`src/rtl/temp_conv_seq_if.sv`:
```
// Conversion request/result bundle: operand, unit select and load/start in; result and status out.
interface temp_conv_seq_if #(
  parameter int W  = 8,
  parameter int QW = 10
);
  logic signed [W-1:0]  X;
  logic [1:0]           sel;
  logic                 ld;
  logic                 st;
  logic signed [QW-1:0] Q;
  logic                 busy;
  logic                 done;
  logic                 ovf;

  modport master (output X, sel, ld, st, input Q, busy, done, ovf);
  modport slave  (input X, sel, ld, st, output Q, busy, done, ovf);
endinterface

```
`src/rtl/temp_conv_seq.sv`:
```
// Celsius -> F/C/K converter; done 2 cycles after st (C/K) or W+6 cycles (F, serial /5); ld/st ignored while busy.
// Define TEMP_CONV_SAT_EN to clamp out-of-range results instead of wrapping (ovf is raised either way).
module temp_conv_seq #(
  parameter int W  = 8,
  parameter int QW = 10
) (
  input  logic            clk,
  input  logic            clr,
  temp_conv_seq_if.slave  bus
);
  localparam int NW = W + 4;
  localparam int RW = (W + 10 > QW) ? W + 10 : QW + 1;
  localparam int CW = $clog2(NW);

  localparam logic [1:0] S_IDLE = 2'd0;
  localparam logic [1:0] S_CALC = 2'd1;
  localparam logic [1:0] S_DIV  = 2'd2;
  localparam logic [1:0] S_DONE = 2'd3;

  localparam logic signed [RW-1:0] QMAX = {{(RW-QW+1){1'b0}}, {(QW-1){1'b1}}};
  localparam logic signed [RW-1:0] QMIN = {{(RW-QW+1){1'b1}}, {(QW-1){1'b0}}};
  localparam logic signed [RW-1:0] K273 = RW'(273);

  logic [1:0]           state_q, state_d;
  logic signed [W-1:0]  op_q, op_d;
  logic [1:0]           sel_q, sel_d;
  logic [NW-1:0]        dvd_q, dvd_d;
  logic [3:0]           rem_q, rem_d;
  logic [CW-1:0]        cnt_q, cnt_d;
  logic                 neg_q, neg_d;
  logic signed [QW-1:0] q_q, q_d;
  logic                 ovf_q, ovf_d;
  logic                 done_q, done_d;

  logic [NW-1:0]        op_n, n_val, n_abs, quo;
  logic [4:0]           rem_sh;
  logic                 rem_ge;
  logic signed [RW-1:0] op_ext, res;
  logic                 res_hi, res_lo;
  logic signed [QW-1:0] q_fit;

  // N = 9*op + 160, so F = N / 5 truncated toward zero
  assign op_n   = {{4{op_q[W-1]}}, op_q};
  assign n_val  = (op_n << 3) + op_n + NW'(160);
  assign n_abs  = n_val[NW-1] ? (~n_val + NW'(1)) : n_val;
  assign rem_sh = {rem_q, dvd_q[NW-1]};
  assign rem_ge = (rem_sh >= 5'd5);
  assign quo    = neg_q ? (~dvd_q + NW'(1)) : dvd_q;
  assign op_ext = {{(RW-W){op_q[W-1]}}, op_q};

  always_comb begin
    res = op_ext;
    case (sel_q)
      2'b00:   res = {{(RW-NW){quo[NW-1]}}, quo};
      2'b01:   res = op_ext;
      default: res = op_ext + K273;
    endcase
  end

  assign res_hi = (res > QMAX);
  assign res_lo = (res < QMIN);

`ifdef TEMP_CONV_SAT_EN
  assign q_fit = res_hi ? QMAX[QW-1:0] : (res_lo ? QMIN[QW-1:0] : res[QW-1:0]);
`else
  assign q_fit = res[QW-1:0];
`endif

  always_comb begin
    state_d = state_q;
    op_d    = op_q;
    sel_d   = sel_q;
    dvd_d   = dvd_q;
    rem_d   = rem_q;
    cnt_d   = cnt_q;
    neg_d   = neg_q;
    q_d     = q_q;
    ovf_d   = ovf_q;
    done_d  = 1'b0;
    case (state_q)
      S_IDLE: begin
        if (bus.ld) op_d = bus.X;
        if (bus.st) begin
          sel_d   = bus.sel;
          state_d = S_CALC;
        end
      end
      S_CALC: begin
        dvd_d   = n_abs;
        neg_d   = n_val[NW-1];
        rem_d   = 4'd0;
        cnt_d   = '0;
        state_d = (sel_q == 2'b00) ? S_DIV : S_DONE;
      end
      S_DIV: begin
        // dividend shifts out the top while quotient bits fill in from the bottom
        dvd_d = {dvd_q[NW-2:0], rem_ge};
        rem_d = rem_ge ? (rem_sh[3:0] - 4'd5) : rem_sh[3:0];
        cnt_d = cnt_q + CW'(1);
        if (cnt_q == CW'(NW-1)) state_d = S_DONE;
      end
      default: begin
        q_d     = q_fit;
        ovf_d   = res_hi | res_lo;
        done_d  = 1'b1;
        state_d = S_IDLE;
      end
    endcase
  end

  always_ff @(posedge clk or negedge clr) begin
    if (!clr) begin
      state_q <= S_IDLE;
      op_q    <= '0;
      sel_q   <= 2'b00;
      dvd_q   <= '0;
      rem_q   <= 4'd0;
      cnt_q   <= '0;
      neg_q   <= 1'b0;
      q_q     <= '0;
      ovf_q   <= 1'b0;
      done_q  <= 1'b0;
    end else begin
      state_q <= state_d;
      op_q    <= op_d;
      sel_q   <= sel_d;
      dvd_q   <= dvd_d;
      rem_q   <= rem_d;
      cnt_q   <= cnt_d;
      neg_q   <= neg_d;
      q_q     <= q_d;
      ovf_q   <= ovf_d;
      done_q  <= done_d;
    end
  end

  assign bus.Q    = q_q;
  assign bus.ovf  = ovf_q;
  assign bus.done = done_q;
  assign bus.busy = (state_q != S_IDLE);
endmodule

```
`src/flat_wrapper.sv`:
```
// flat-port wrapper written by rule: the top's interface ports become plain ports
module temp_conv_seq_flat 
#(
  parameter int W  = 8,
  parameter int QW = 10
)
  (clk, clr, bus_X, bus_sel, bus_ld, bus_st, bus_Q, bus_busy, bus_done, bus_ovf);
  temp_conv_seq_if #(.W(W), .QW(QW)) bus_i ();
  input  logic clk;
  input  logic clr;
  input wire logic [$bits(bus_i.X)-1:0] bus_X;
  input wire logic [$bits(bus_i.sel)-1:0] bus_sel;
  input wire logic [$bits(bus_i.ld)-1:0] bus_ld;
  input wire logic [$bits(bus_i.st)-1:0] bus_st;
  output wire logic [$bits(bus_i.Q)-1:0] bus_Q;
  output wire logic [$bits(bus_i.busy)-1:0] bus_busy;
  output wire logic [$bits(bus_i.done)-1:0] bus_done;
  output wire logic [$bits(bus_i.ovf)-1:0] bus_ovf;
  assign bus_i.X = bus_X;
  assign bus_i.sel = bus_sel;
  assign bus_i.ld = bus_ld;
  assign bus_i.st = bus_st;
  assign bus_Q = bus_i.Q;
  assign bus_busy = bus_i.busy;
  assign bus_done = bus_i.done;
  assign bus_ovf = bus_i.ovf;
  temp_conv_seq #(.W(W), .QW(QW)) u_core (.clk(clk), .clr(clr), .bus(bus_i));
endmodule
```
`config.mk`:
```
export PLATFORM = ihp-sg13g2
export DESIGN_NAME = temp_conv_seq_flat
export DESIGN_NICKNAME = d
export VERILOG_FILES = /design/src/rtl/temp_conv_seq_if.sv /design/src/rtl/temp_conv_seq.sv /design/src/flat_wrapper.sv
export SDC_FILE = /design/constraint.sdc
export NUM_CORES = 1
export LEC_CHECK = 0
export ABC_AREA = 0
export BUFFER_PORTS_ARGS = -buffer_cell sg13g2_buf_4
export CAP_MARGIN = 20
export CORE_MARGIN = 18
export CORE_UTILIZATION = 30
export DETAILED_ROUTE_END_ITERATION = 8
export PLACE_DENSITY_LB_ADDON = 0.08
export SETUP_SLACK_MARGIN = 0.4
export SLEW_MARGIN = 20
export SYNTH_ARGS = -nofsm -noshare
export SYNTH_HDL_FRONTEND = slang
export SYNTH_SLANG_ARGS = --single-unit
```
`constraint.sdc`:
```
create_clock -name clk -period 3.5 [get_ports clk]
set_input_delay 0 -clock clk [delete_from_list [all_inputs] [get_ports clk]]
set_output_delay 0 -clock clk [all_outputs]
set_load 0.005 [all_outputs]
```
==> results of run 1 <==
power breakdown:
part           switching [W]  internal (W)  total, W
Clock               0.000124     0.0000973  0.000222
Combinational       0.000732      0.000585   0.00132
Sequential          0.000185       0.00103   0.00121
metal layers:
metal	vias to the layer above	wire length, microns	share of wire [%]
Metal1	1408	-	-
Metal5	-	0	0
Metal2	1241	6260	54
Metal4	0	76	0.66
Metal3	17	5240	45
path summary, 6_finish.rpt:
path | from | endpoint | slack [ns] | cells after the start
hold / removal | bus_ld | u_core.op_q[7] | 0.10 | 3
hold reg to reg | u_core.bus.ovf | u_core.bus.ovf | 0.29 | 2
setup / recovery | u_core.op_q[7] | u_core.dvd_q[6] | 2.01 | 8
setup reg to reg | u_core.op_q[7] | u_core.dvd_q[6] | 2.01 | 8
max in group asynchronous | clr | u_core.op_q[5] | 2.37 | 5
min in group asynchronous | clr | u_core.dvd_q[9] | 0.34 | 2
repair_timing:
action                                 in CTS  in global routing
endpoints found under the hold margin      14                  0
gates resized for setup                     0                  0
hold buffers                               12                  0
layout make-up:
class | count | area (sq um) | share of cell area [%]
sequential | 45 | 2200 | 36.3
inverter | 26 | 142 | 2.33
multi-input combinational | 272 | 2770 | 45.6
clock inverter | 3 | 16.3 | 0.269
timing repair buffer | 71 | 813 | 13.4
clock buffer | 9 | 131 | 2.15
cell families after synthesis:
| kind of cell | Yosys count | share of synthesized area [%] |
|---|---|---|
| multiplexers | 14 | 4.78 |
| flip-flops | 45 | 41.2 |
| AO/OA/AOI/OAI | 107 | 20.0 |
| XOR/XNOR | 30 | 8.13 |
| AND/OR/NAND/NOR | 121 | 18.9 |
| buffers and inverters | 52 | 7.02 |
sequential cells by signal, indices dropped and copies added, names as in the netlist:
signal and flops:
u_core.dvd_q 12, u_core.bus.Q 10, u_core.op_q 8, u_core.cnt_q 4, u_core.rem_q 4, u_core.sel_q 2
u_core.state_q 2, u_core.bus.done 1, u_core.bus.ovf 1, u_core.neg_q 1
cells in the mapped netlist (6+ instances only):
cell type | number | area (sq um)
and2_1 | 8 | 72.6
mux2_1 | 13 | 236
xnor2_1 | 27 | 392
nor3_1 | 8 | 72.6
nor2_1 | 32 | 232
dfrbpq_1 | 45 | 2200
nand3_1 | 11 | 99.8
a221oi_1 | 9 | 131
a22oi_1 | 12 | 130
inv_1 | 26 | 142
buf_1 | 15 | 109
buf_2 | 8 | 72.6
a21oi_1 | 28 | 254
nor2b_1 | 6 | 54.4
o21ai_1 | 50 | 454
nand2b_1 | 14 | 127
nand2_1 | 31 | 225
a21o_1 | 8 | 102
worst reg2reg max path: stages (launching register included):
cell and delay [ns]:
dfrbpq_1 0.27, buf_1 0.20, nor2b_1 0.14, a22oi_1 0.15, buf_1 0.20, a21oi_1 0.11, xnor2_1 0.11, xnor2_1 0.11
a21oi_1 0.07
placed cells by master (no fill, tap or decap), types with 13 or more instances in the layout:
| cell type | n |
|---|---|
| a21oi_1 | 28 |
| buf_1 | 33 |
| buf_4 | 35 |
| dfrbpq_1 | 45 |
| inv_1 | 29 |
| mux2_1 | 13 |
| nand2_1 | 31 |
| nand2b_1 | 14 |
| nor2_1 | 32 |
| o21ai_1 | 50 |
| xnor2_1 | 27 |
through the flow:
stage | worst slack [ns] | utilization (%)
floorplan | 2.37 | -
global placement | 2.05 | 32.6
detailed placement | 2.03 | 32.6
CTS | 2.01 | 34.6
global route | 1.85 | 34.6
finish | 2.01 | 34.6
==> summary.md, run 1 <==
| Metric | Value |
|---|---|
| Max-fanout violation count | `0` |
| CP peak stage delay | `0.27 ns` |
| Worst path arrival time | `1.60 ns` |
| Startpoint types | `flop` |
| Leakage power | `742 nW` |
| Drt drc | `0` |
| CP Capture Type | `flop` |
| H-tree depth | `3` |
| Post-Syn Area | `0.00535 sq mm` |
| Crit path cell chain | `buf_1, nor2b_1, a22oi_1, buf_1, a21oi_1, xnor2_1, xnor2_1, a21oi_1` |
| Overall die height | `170 microns` |
| Die ar. | `0.0288 sq mm` |
| Post-route cell area | `0.00608 sq mm` |
| Total power | `0.00275 W` |
| Hold WC Path Type | `input pin to flop` |
| Initial Util | `30.4%` |
| Cells after synthesis | `369` |
| Metal3 GRT Util | `9.15%` |
| Vias per Instance | `6.26` |
| Antenna-violating nets left | `0` |
| Slew @ Worst Pin | `0.357 ns` |
| Yosys reg bits | `45` |
| Number of clock buffers inserted by TritonCTS | `9` |
| First-pass DRT Iterations | `4` |
| Power Dens Cells | `453 mW/mm^2` |
| Largest net degree at the start of global routing | `9` |
| # setup viols final | `0` |
| Critical Path Slowest Stage Cell | `dfrbpq_1` |
| Vias in the first global route | `2773` |
| Die Width | `170 microns` |
| Hold WS | `0.102 ns` |
| Layout cell share with drive strength beyond 1 | `8.69%` |
| FMAX | `671 MHz` |
| Routability cong. | `0.457` |
| Seq/Total Area, Yosys | `41.2%` |
| Tap Count | `0` |
| Row count | `35` |
| # diodes | `0` |
| Synth Net Count | `383` |
| Period utilisation layout | `42.6%` |
| Final #Nets | `439` |
| Worst Path Buf+Inv | `2` |
| Syn-to-layout area delta | `13.6%` |
| Relative slew slack | `85.8%` |
| Clock sinks | `45` |
| Top_reg_cell synth | `dfrbpq_1` |
| First-pass GRT wire length | `18500 microns` |
| Placed Cells | `402` |
| Synth Warn # | `1` |
| I/O pins | `27` |
| Post-synth cell types | `30` |
| CTS tree | `done` |
| Final hold vios | `0` |
| WP data required | `3.61 ns` |
| Clock Latency Late Sink | `0.24 ns` |
| PortBufs | `26` |
| Post-DP HPWL | `8930 microns` |
| Remaining global-route overflow | `0` |
| CP top delay family | `buffers and inverters` |
| Placed Area | `0.00574 sq mm` |
| Core area | `0.0176 sq mm` |
| CP Class | `flop to flop` |
| Maxcap violations | `0` |
| Status | `completed` |
| Max Slew Vio Count | `0` |
| Top Usage Layer GRT | `Metal2` |
| RSZ-0062 raised after global routing | `no` |
| Final min period | `1.49 ns` |
| DR vias | `2666` |
| Worst vdd ir | `4.33 mV` |
| Reg clk slew, reported paths | `0.05 ns` |
| Metal2 Track Usage GR | `14.3%` |
| Initial antenna violation count | `0` |
| Setup tns final | `0 ns` |
| Maximum buffer depth of the clock tree | `2` |
| Metal4 Usage GRT | `0%` |
| Fillcell total | `1174` |
| Post-CTS setup buffers | `0` |
| DR iter-0 viols | `139` |
| Final Skew | `0.00879 ns` |
| Post-Route WL | `11600 microns` |
| Root buf cell | `buf_4` |
| Critical path peak fanout | `8` |
| Global router's overall resource usage | `5.71%` |
| Syn Area/Cell | `14.5 sq um` |
| Count of non-filler cells in the finished layout | `426` |
| DR WL/cell | `27.2 microns` |
Power figures use the tool's default switching activity.
==> run 2, diff against run 1 <==
- clock period: 3.5 -> 1.4 ns (I/O delays scaled with it)
==> summary.md, run 2 (synthesized netlist as in run 1, its figures left out) <==
| Metric | Value |
|---|---|
| Sequential Power Share | `39.8% (-4.3 points)` |
| DR iter-0 viols | `173 (+24%)` |
| FMAX | `840 MHz (+25%)` |
| Crit path cell chain | `o21ai_1, buf_1, buf_1, a21o_1, a21oi_1, a21o_1, xnor2_1, a21oi_1` |
| Area occupied by multi-input gates | `0.00287 sq mm (+3.5%)` |
| Core area | `0.0176 sq mm (unchanged)` |
| Largest net degree at the start of global routing | `9 (unchanged)` |
| Max-fanout violation count | `0 (unchanged)` |
| Gate power share | `52.5% (+4.6 points)` |
| Max FFs per register | `12 (unchanged)` |
| Status | `completed` |
| Startpoint types | `flop` |
| Clock sinks | `45 (unchanged)` |
| Largest Register | `u_core.dvd_q` |
| PortBufs | `26 (unchanged)` |
| Drt drc | `0 (unchanged)` |
| Internal power | `0.00480 W (+180%)` |
| Die ar. | `0.0288 sq mm (unchanged)` |
| CP Class | `flop to flop` |
| Row count | `35 (unchanged)` |
| Vias per Instance | `5.88 (-6.1%)` |
| Reg clk slew, reported paths | `0.05 ns (about the same)` |
| Fillcell total | `1182 (+0.68%)` |
| Tap Count | `0 (unchanged)` |
| Remaining global-route overflow | `0 (unchanged)` |
| Final Skew | `0.00846 ns (-0.000331 ns)` |
| H-tree depth | `3 (unchanged)` |
| Maximum buffer depth of the clock tree | `2 (unchanged)` |
| Post-Route WL | `11800 microns (+1.8%)` |
| Die Width | `170 microns (unchanged)` |
| CP peak stage delay | `0.22 ns (-0.05 ns)` |
| Worst vdd ir | `9.94 mV (+130%)` |
| Metal4 Usage GRT | `0% (unchanged)` |
| DR WL/cell | `24.5 microns (-9.8%)` |
| RSZ-0062 raised after global routing | `yes` |
| I/O pins | `27 (unchanged)` |
| First-pass DRT Iterations | `4 (unchanged)` |
| WP data required | `1.51 ns (-2.10 ns)` |
| Final #Nets | `490 (+12%)` |
| Critical path peak fanout | `7 (-1)` |
| Hold WS | `0.0227 ns (-0.0790 ns)` |
| Final min period | `1.19 ns (-0.299 ns)` |
| Worst path arrival time | `1.30 ns (-0.30 ns)` |
| Initial antenna violation count | `0 (unchanged)` |
| Final hold vios | `0 (unchanged)` |
| DR vias | `2826 (+6.0%)` |
| Switch share | `36.6% (-1.2 points)` |
| Slew @ Worst Pin | `0.259 ns (-0.0980 ns)` |
| Overall die height | `170 microns (unchanged)` |
| Power Dens Cells | `1120 mW/mm^2 (+150%)` |
| Top Usage Layer GRT | `Metal2` |
| Syn-to-layout area delta | `26.0%` |
| Setup tns final | `0 ns (unchanged)` |
| # diodes | `0 (unchanged)` |
| Vias in the first global route | `2813 (+1.4%)` |
| CP Capture Type | `flop` |
| Metal2 Track Usage GR | `13.6% (-0.68 points)` |
| Most common cell after layout, fill and taps aside | `buf_1` |
| Clock Latency Late Sink | `0.24 ns (about the same)` |
| NetSw | `0.00277 W (+170%)` |
| Maxcap violations | `0 (unchanged)` |
| CP top delay family | `compound AO/OA/AOI/OAI gates` |
| Root buf cell | `buf_4` |
| Clk network pwr share | `7.8% (-0.3 points)` |
| Worst Path Buf+Inv | `2 (unchanged)` |
| # setup viols final | `0 (unchanged)` |
| Leakage power | `705 nW (-5.1%)` |
| Layout cell share with drive strength beyond 1 | `20.8% (+12 points)` |
| Hold WC Path Type | `input pin to flop` |
| Initial Util | `30.4% (unchanged)` |
| Period utilisation layout | `85.0% (+42 points)` |
| Relative slew slack | `89.7% (+3.9 points)` |
| First-pass GRT wire length | `18200 microns (-1.4%)` |
| Reg area | `0.00223 sq mm (+1.2%)` |
| Antenna-violating nets left | `0 (unchanged)` |
| Number of clock buffers inserted by TritonCTS | `9 (unchanged)` |
| Commonest cells after routing, fill and taps aside | `63 x buf_1, 50 x o21ai_1, 40 x buf_4` |
| Metal3 GRT Util | `9.14% (-0.012 points)` |
| Critical Path Slowest Stage Cell | `dfrbpq_2` |
| Routability cong. | `0.456 (-0.15%)` |
| Max Slew Vio Count | `0 (unchanged)` |
| CTS tree | `done` |
| Global router's overall resource usage | `5.56% (-0.15 points)` |
| Post-DP HPWL | `8850 microns (-0.89%)` |
run 2: area by class of cell:
| cell class | count | share of cell area [%] |
|---|---|---|
| inverter | 26 | 2.20 |
| sequential | 45 | 33.0 |
| multi-input combinational | 272 | 42.6 |
| clock buffer | 13 | 2.37 |
| timing repair buffer | 122 | 19.6 |
| clock inverter | 3 | 0.242 |
run 2: through the flow:
step / utilization, % / setup slack [ns] / cell area [sq um] / instances / power, W
floorplan: - / 0.312 / 5470 / 369 / 0.00552
detailed placement: 33.4 / 0.141 / 5870 / 415 / 0.00642
CTS: 37.3 / 0.260 / 6560 / 467 / 0.00741
global placement: 33.4 / 0.151 / 5870 / 415 / 0.00645
finish: 38.4 / 0.210 / 6750 / 481 / 0.00757
global route: 38.4 / 0.116 / 6750 / 481 / 0.00815
run 2: power by group through the flow:
stage | Combinational (W) | Sequential, W | Clock, W
floorplan | 0.00266 | 0.00286 | 0
global placement | 0.00339 | 0.00306 | 0
detailed placement | 0.00336 | 0.00306 | 0
CTS | 0.00380 | 0.00300 | 0.000610
global route | 0.00441 | 0.00308 | 0.000660
finish | 0.00397 | 0.00301 | 0.000589
run 2: worst reg2reg max path: stages (launching register included):
cell      delay (ns)
dfrbpq_2        0.22
o21ai_1         0.15
buf_1           0.11
buf_1           0.08
a21o_1          0.11
a21oi_1         0.08
a21o_1          0.14
xnor2_1         0.11
a21oi_1         0.07
run 2: routing by layer:
layer	part of all wire, %	vias up	routed length [microns]
Metal2	53	1259	6250
Metal5	0	-	0
Metal3	45	53	5300
Metal4	2.0	0	230
Metal1	-	1514	-
run 2: worst paths after layout:
kind / end / slack [ns] / cells past startpoint / start
min: u_core.state_q[0] / 0.02 / 3 / bus_st
max: u_core.dvd_q[6] / 0.21 / 8 / u_core.op_q[0]
max in group asynchronous: u_core.cnt_q[0] / 0.58 / 4 / clr
min reg2reg: u_core.bus.Q[1] / 0.29 / 2 / u_core.bus.Q[1]
max reg2reg: u_core.dvd_q[6] / 0.21 / 8 / u_core.op_q[0]
min in group asynchronous: u_core.op_q[2] / 0.36 / 2 / clr
run 2: repair_timing:
| item | CTS | global route |
|---|---|---|
| pin swaps | 19 | 18 |
| setup endpoints to repair | 24 | 34 |
| setup buffers | 25 | 14 |
| hold endpoints to repair | 16 | 0 |
| gates resized for setup | 37 | 26 |
| hold buffers | 11 | 0 |
==> run 3, diff against run 2 <==
--- a/config.mk
+++ b/config.mk
@@ -15,2 +15,3 @@
 export SETUP_SLACK_MARGIN = 0.4
+export SKIP_LAST_GASP = 1
 export SLEW_MARGIN = 20
==> constraint.sdc (replaced) <==
create_clock -name clk -period 1.4 [get_ports clk]
set_input_delay 0.14 -clock clk [delete_from_list [all_inputs] [get_ports clk]]
set_output_delay 0.14 -clock clk [all_outputs]
set_load 0.005 [all_outputs]
==> summary.md, run 3 (synthesized netlist as in run 1, its figures left out) <==
| Metric | Value |
|---|---|
| Fillcell total | `1160 (-1.9%)` |
| H-tree depth | `3 (unchanged)` |
| Global router's overall resource usage | `5.92% (+0.36 points)` |
| DR vias | `2862 (+1.3%)` |
| Internal power | `0.00510 W (+6.2%)` |
| Final #Nets | `496 (+1.2%)` |
| Worst Setup EP | `u_core.dvd_q[4]` |
| Total power | `0.00798 W (+5.5%)` |
| Initial Util | `30.4% (unchanged)` |
| Register-to-Register Path Depth | `7 (-1)` |
| Period utilisation layout | `82.7% (-2.3 points)` |
| Die Width | `170 microns (unchanged)` |
| Row count | `35 (unchanged)` |
| PortBufs | `26 (unchanged)` |
| Sequential Power Share | `37.8% (-2.0 points)` |
| Setup tns final | `0 ns (unchanged)` |
| Gate power share | `54.6% (+2.1 points)` |
| # setup viols final | `0 (unchanged)` |
| First-pass GRT wire length | `19400 microns (+6.1%)` |
| R2R Setup Slk | `0.24 ns (+0.03 ns)` |
| Commonest cells after routing, fill and taps aside | `67 x buf_1, 50 x o21ai_1, 39 x buf_4` |
| Leakage power | `702 nW (-0.44%)` |
| NetSw | `0.00288 W (+4.3%)` |
| Initial antenna violation count | `0 (unchanged)` |
| Relative slew slack | `90.1% (+0.40 points)` |
| Vias in the first global route | `2940 (+4.5%)` |
| Critical path peak fanout | `4 (-3)` |
| Reg clk slew, reported paths | `0.06 ns (about the same)` |
| Post-Route WL | `12300 microns (+4.2%)` |
| Syn-to-layout area delta | `28.7%` |
| Remaining global-route overflow | `0 (unchanged)` |
| Largest net degree at the start of global routing | `9 (unchanged)` |
| Hold WS | `0.0841 ns (+0.0614 ns)` |
| CP most frequent cell | `xnor2_1` |
| Layout cell share with drive strength beyond 1 | `24.4% (+3.6 points)` |
| Final min period | `1.16 ns (-0.0328 ns)` |
| Tap Count | `0 (unchanged)` |
| CP Class | `flop to flop` |
| Max FFs per register | `12 (unchanged)` |
| Drt drc | `0 (unchanged)` |
| Clock Latency Late Sink | `0.24 ns (about the same)` |
| DR WL/cell | `25.2 microns (+3.0%)` |
| Startpoint types | `flop` |
| Number of clock buffers inserted by TritonCTS | `9 (unchanged)` |
| Die ar. | `0.0288 sq mm (unchanged)` |
| Maximum buffer depth of the clock tree | `2 (unchanged)` |
| CTS tree | `done` |
| Worst path arrival time | `1.26 ns (-0.04 ns)` |
| Largest Register | `u_core.dvd_q` |
| RSZ-0062 raised after global routing | `yes` |
| CTS Hold Buffers Added | `0 (-11)` |
| Clk network pwr share | `7.6% (-0.2 points)` |
| Routability cong. | `0.456 (-0.13%)` |
| Antenna-violating nets left | `0 (unchanged)` |
| FF-to-FF Start | `u_core.op_q[3]` |
| Hold WC Path Type | `input pin to flop` |
| Final hold vios | `0 (unchanged)` |
| Critical Path Slowest Stage Cell | `dfrbpq_2` |
| Worst vdd ir | `11.8 mV (+19%)` |
| Slew @ Worst Pin | `0.248 ns (-0.0102 ns)` |
| Root buf cell | `buf_4` |
| R2R Path End | `u_core.dvd_q[4]` |
| DR iter-0 viols | `114 (-34%)` |
| Core area | `0.0176 sq mm (unchanged)` |
| First-pass DRT Iterations | `4 (unchanged)` |
| CP peak stage delay | `0.23 ns (about the same)` |
| Maxcap violations | `0 (unchanged)` |
| FMAX | `864 MHz (+2.8%)` |
| Vias per Instance | `5.88 (about the same)` |
| Overall die height | `170 microns (unchanged)` |
| Status | `completed` |
| Crit path cell chain | `nand4_1, a22oi_1, buf_1, xnor2_1, nor2_1, xnor2_1, a221oi_1` |
| Clock sinks | `45 (unchanged)` |
| Max Slew Vio Count | `0 (unchanged)` |
| Final Skew | `0.0128 ns (+0.00432 ns)` |
| # diodes | `0 (unchanged)` |
| Most common cell after layout, fill and taps aside | `buf_1` |
| WP data required | `1.51 ns (about the same)` |
| Switch share | `36.1% (-0.44 points)` |
| CP Capture Type | `flop` |
| Critical path launch point | `u_core.op_q[3]` |
| Power Dens Cells | `1160 mW/mm^2 (+3.3%)` |
| Post-DP HPWL | `8940 microns (+1.1%)` |
| I/O pins | `27 (unchanged)` |
| Max-fanout violation count | `0 (unchanged)` |
run 3: cell count changes in the layout (fill, tap and decap cells not counted), moves of 2 or more:
| cell | before | now |
|---|---|---|
| dlygate4sd3_1 | 11 | 0 |
| nor3_2 | 2 | 4 |
| buf_1 | 63 | 67 |
| buf_8 | 5 | 13 |
| nor2_2 | 4 | 9 |
| nor3_1 | 6 | 4 |
| nor2_1 | 28 | 23 |
| buf_2 | 16 | 21 |
run 3: metal layers:
metal	wire length, microns	up-vias	global-route usage (%)	share of wire (%)
Metal5	0	-	0	0
Metal4	213	0	0	1.7
Metal2	6540	1301	14.6	53
Metal3	5520	32	9.62	45
Metal1	-	1529	-	-
run 3: worst min-delay path by stage:
| stage | startpoint | endpoint | slack (ns) | cells after the start |
|---|---|---|---|---|
| 5_1_grt | bus_X[7] | u_core.op_q[7] | 0.04 | 2 |
| 3_3_place_gp | u_core.bus.Q[1] | u_core.bus.Q[1] | 0.28 | 2 |
| 6_report | bus_X[7] | u_core.op_q[7] | 0.08 | 2 |
| 3_5_place_dp | u_core.bus.Q[1] | u_core.bus.Q[1] | 0.28 | 2 |
| 4_1_cts | bus_X[7] | u_core.op_q[7] | 0.07 | 2 |
| 2_1_floorplan | clr | u_core.bus.Q[0] | 0.24 | 0 |
run 3: critical path: cells and delay by family (launching register included):
family,cells,cell delay [ns]
simple gates,2,0.21
flops,1,0.23
buf+inv,1,0.12
compound gates,2,0.29
xor+xnor,2,0.18
run 3: through the flow:
| step | utilization, % | std cells | instance area (sq um) | setup slack [ns] |
|---|---|---|---|---|
| after floorplan | - | 369 | 5470 | 0.312 |
| after global placement | 33.4 | 415 | 5880 | 0.149 |
| after detailed placement | 33.4 | 415 | 5880 | 0.136 |
| after CTS | 36.7 | 460 | 6460 | 0.254 |
| after global routing | 39.2 | 487 | 6890 | 0.143 |
| final | 39.2 | 487 | 6890 | 0.242 |
run 3: area by class of cell:
cell class	count	area, sq um	area share, %
flip-flops and latches	45	2230	32.4
multi-input cells	272	2900	42.1
clock buffers	13	160	2.32
clock inverters	3	16.3	0.237
repair buffers	128	1440	20.8
inverters	26	149	2.16
run 3: repair_timing:
item | in CTS | in global routing
resized for setup | 44 | 43
endpoints found under the hold margin | 0 | 0
endpoints found under the setup margin | 25 | 30
setup buffers | 29 | 27
pin swaps | 19 | 35
cloned | 0 | 0
run 3: power by group through the flow:
| stage | Clock (W) | Combinational, W | Sequential [W] |
|---|---|---|---|
| 2_1_floorplan | 0 | 0.00266 | 0.00286 |
| 3_3_place_gp | 0 | 0.00338 | 0.00306 |
| 3_5_place_dp | 0 | 0.00337 | 0.00306 |
| 4_1_cts | 0.000632 | 0.00386 | 0.00302 |
| 5_1_grt | 0.000676 | 0.00482 | 0.00310 |
| 6_report | 0.000606 | 0.00436 | 0.00302 |
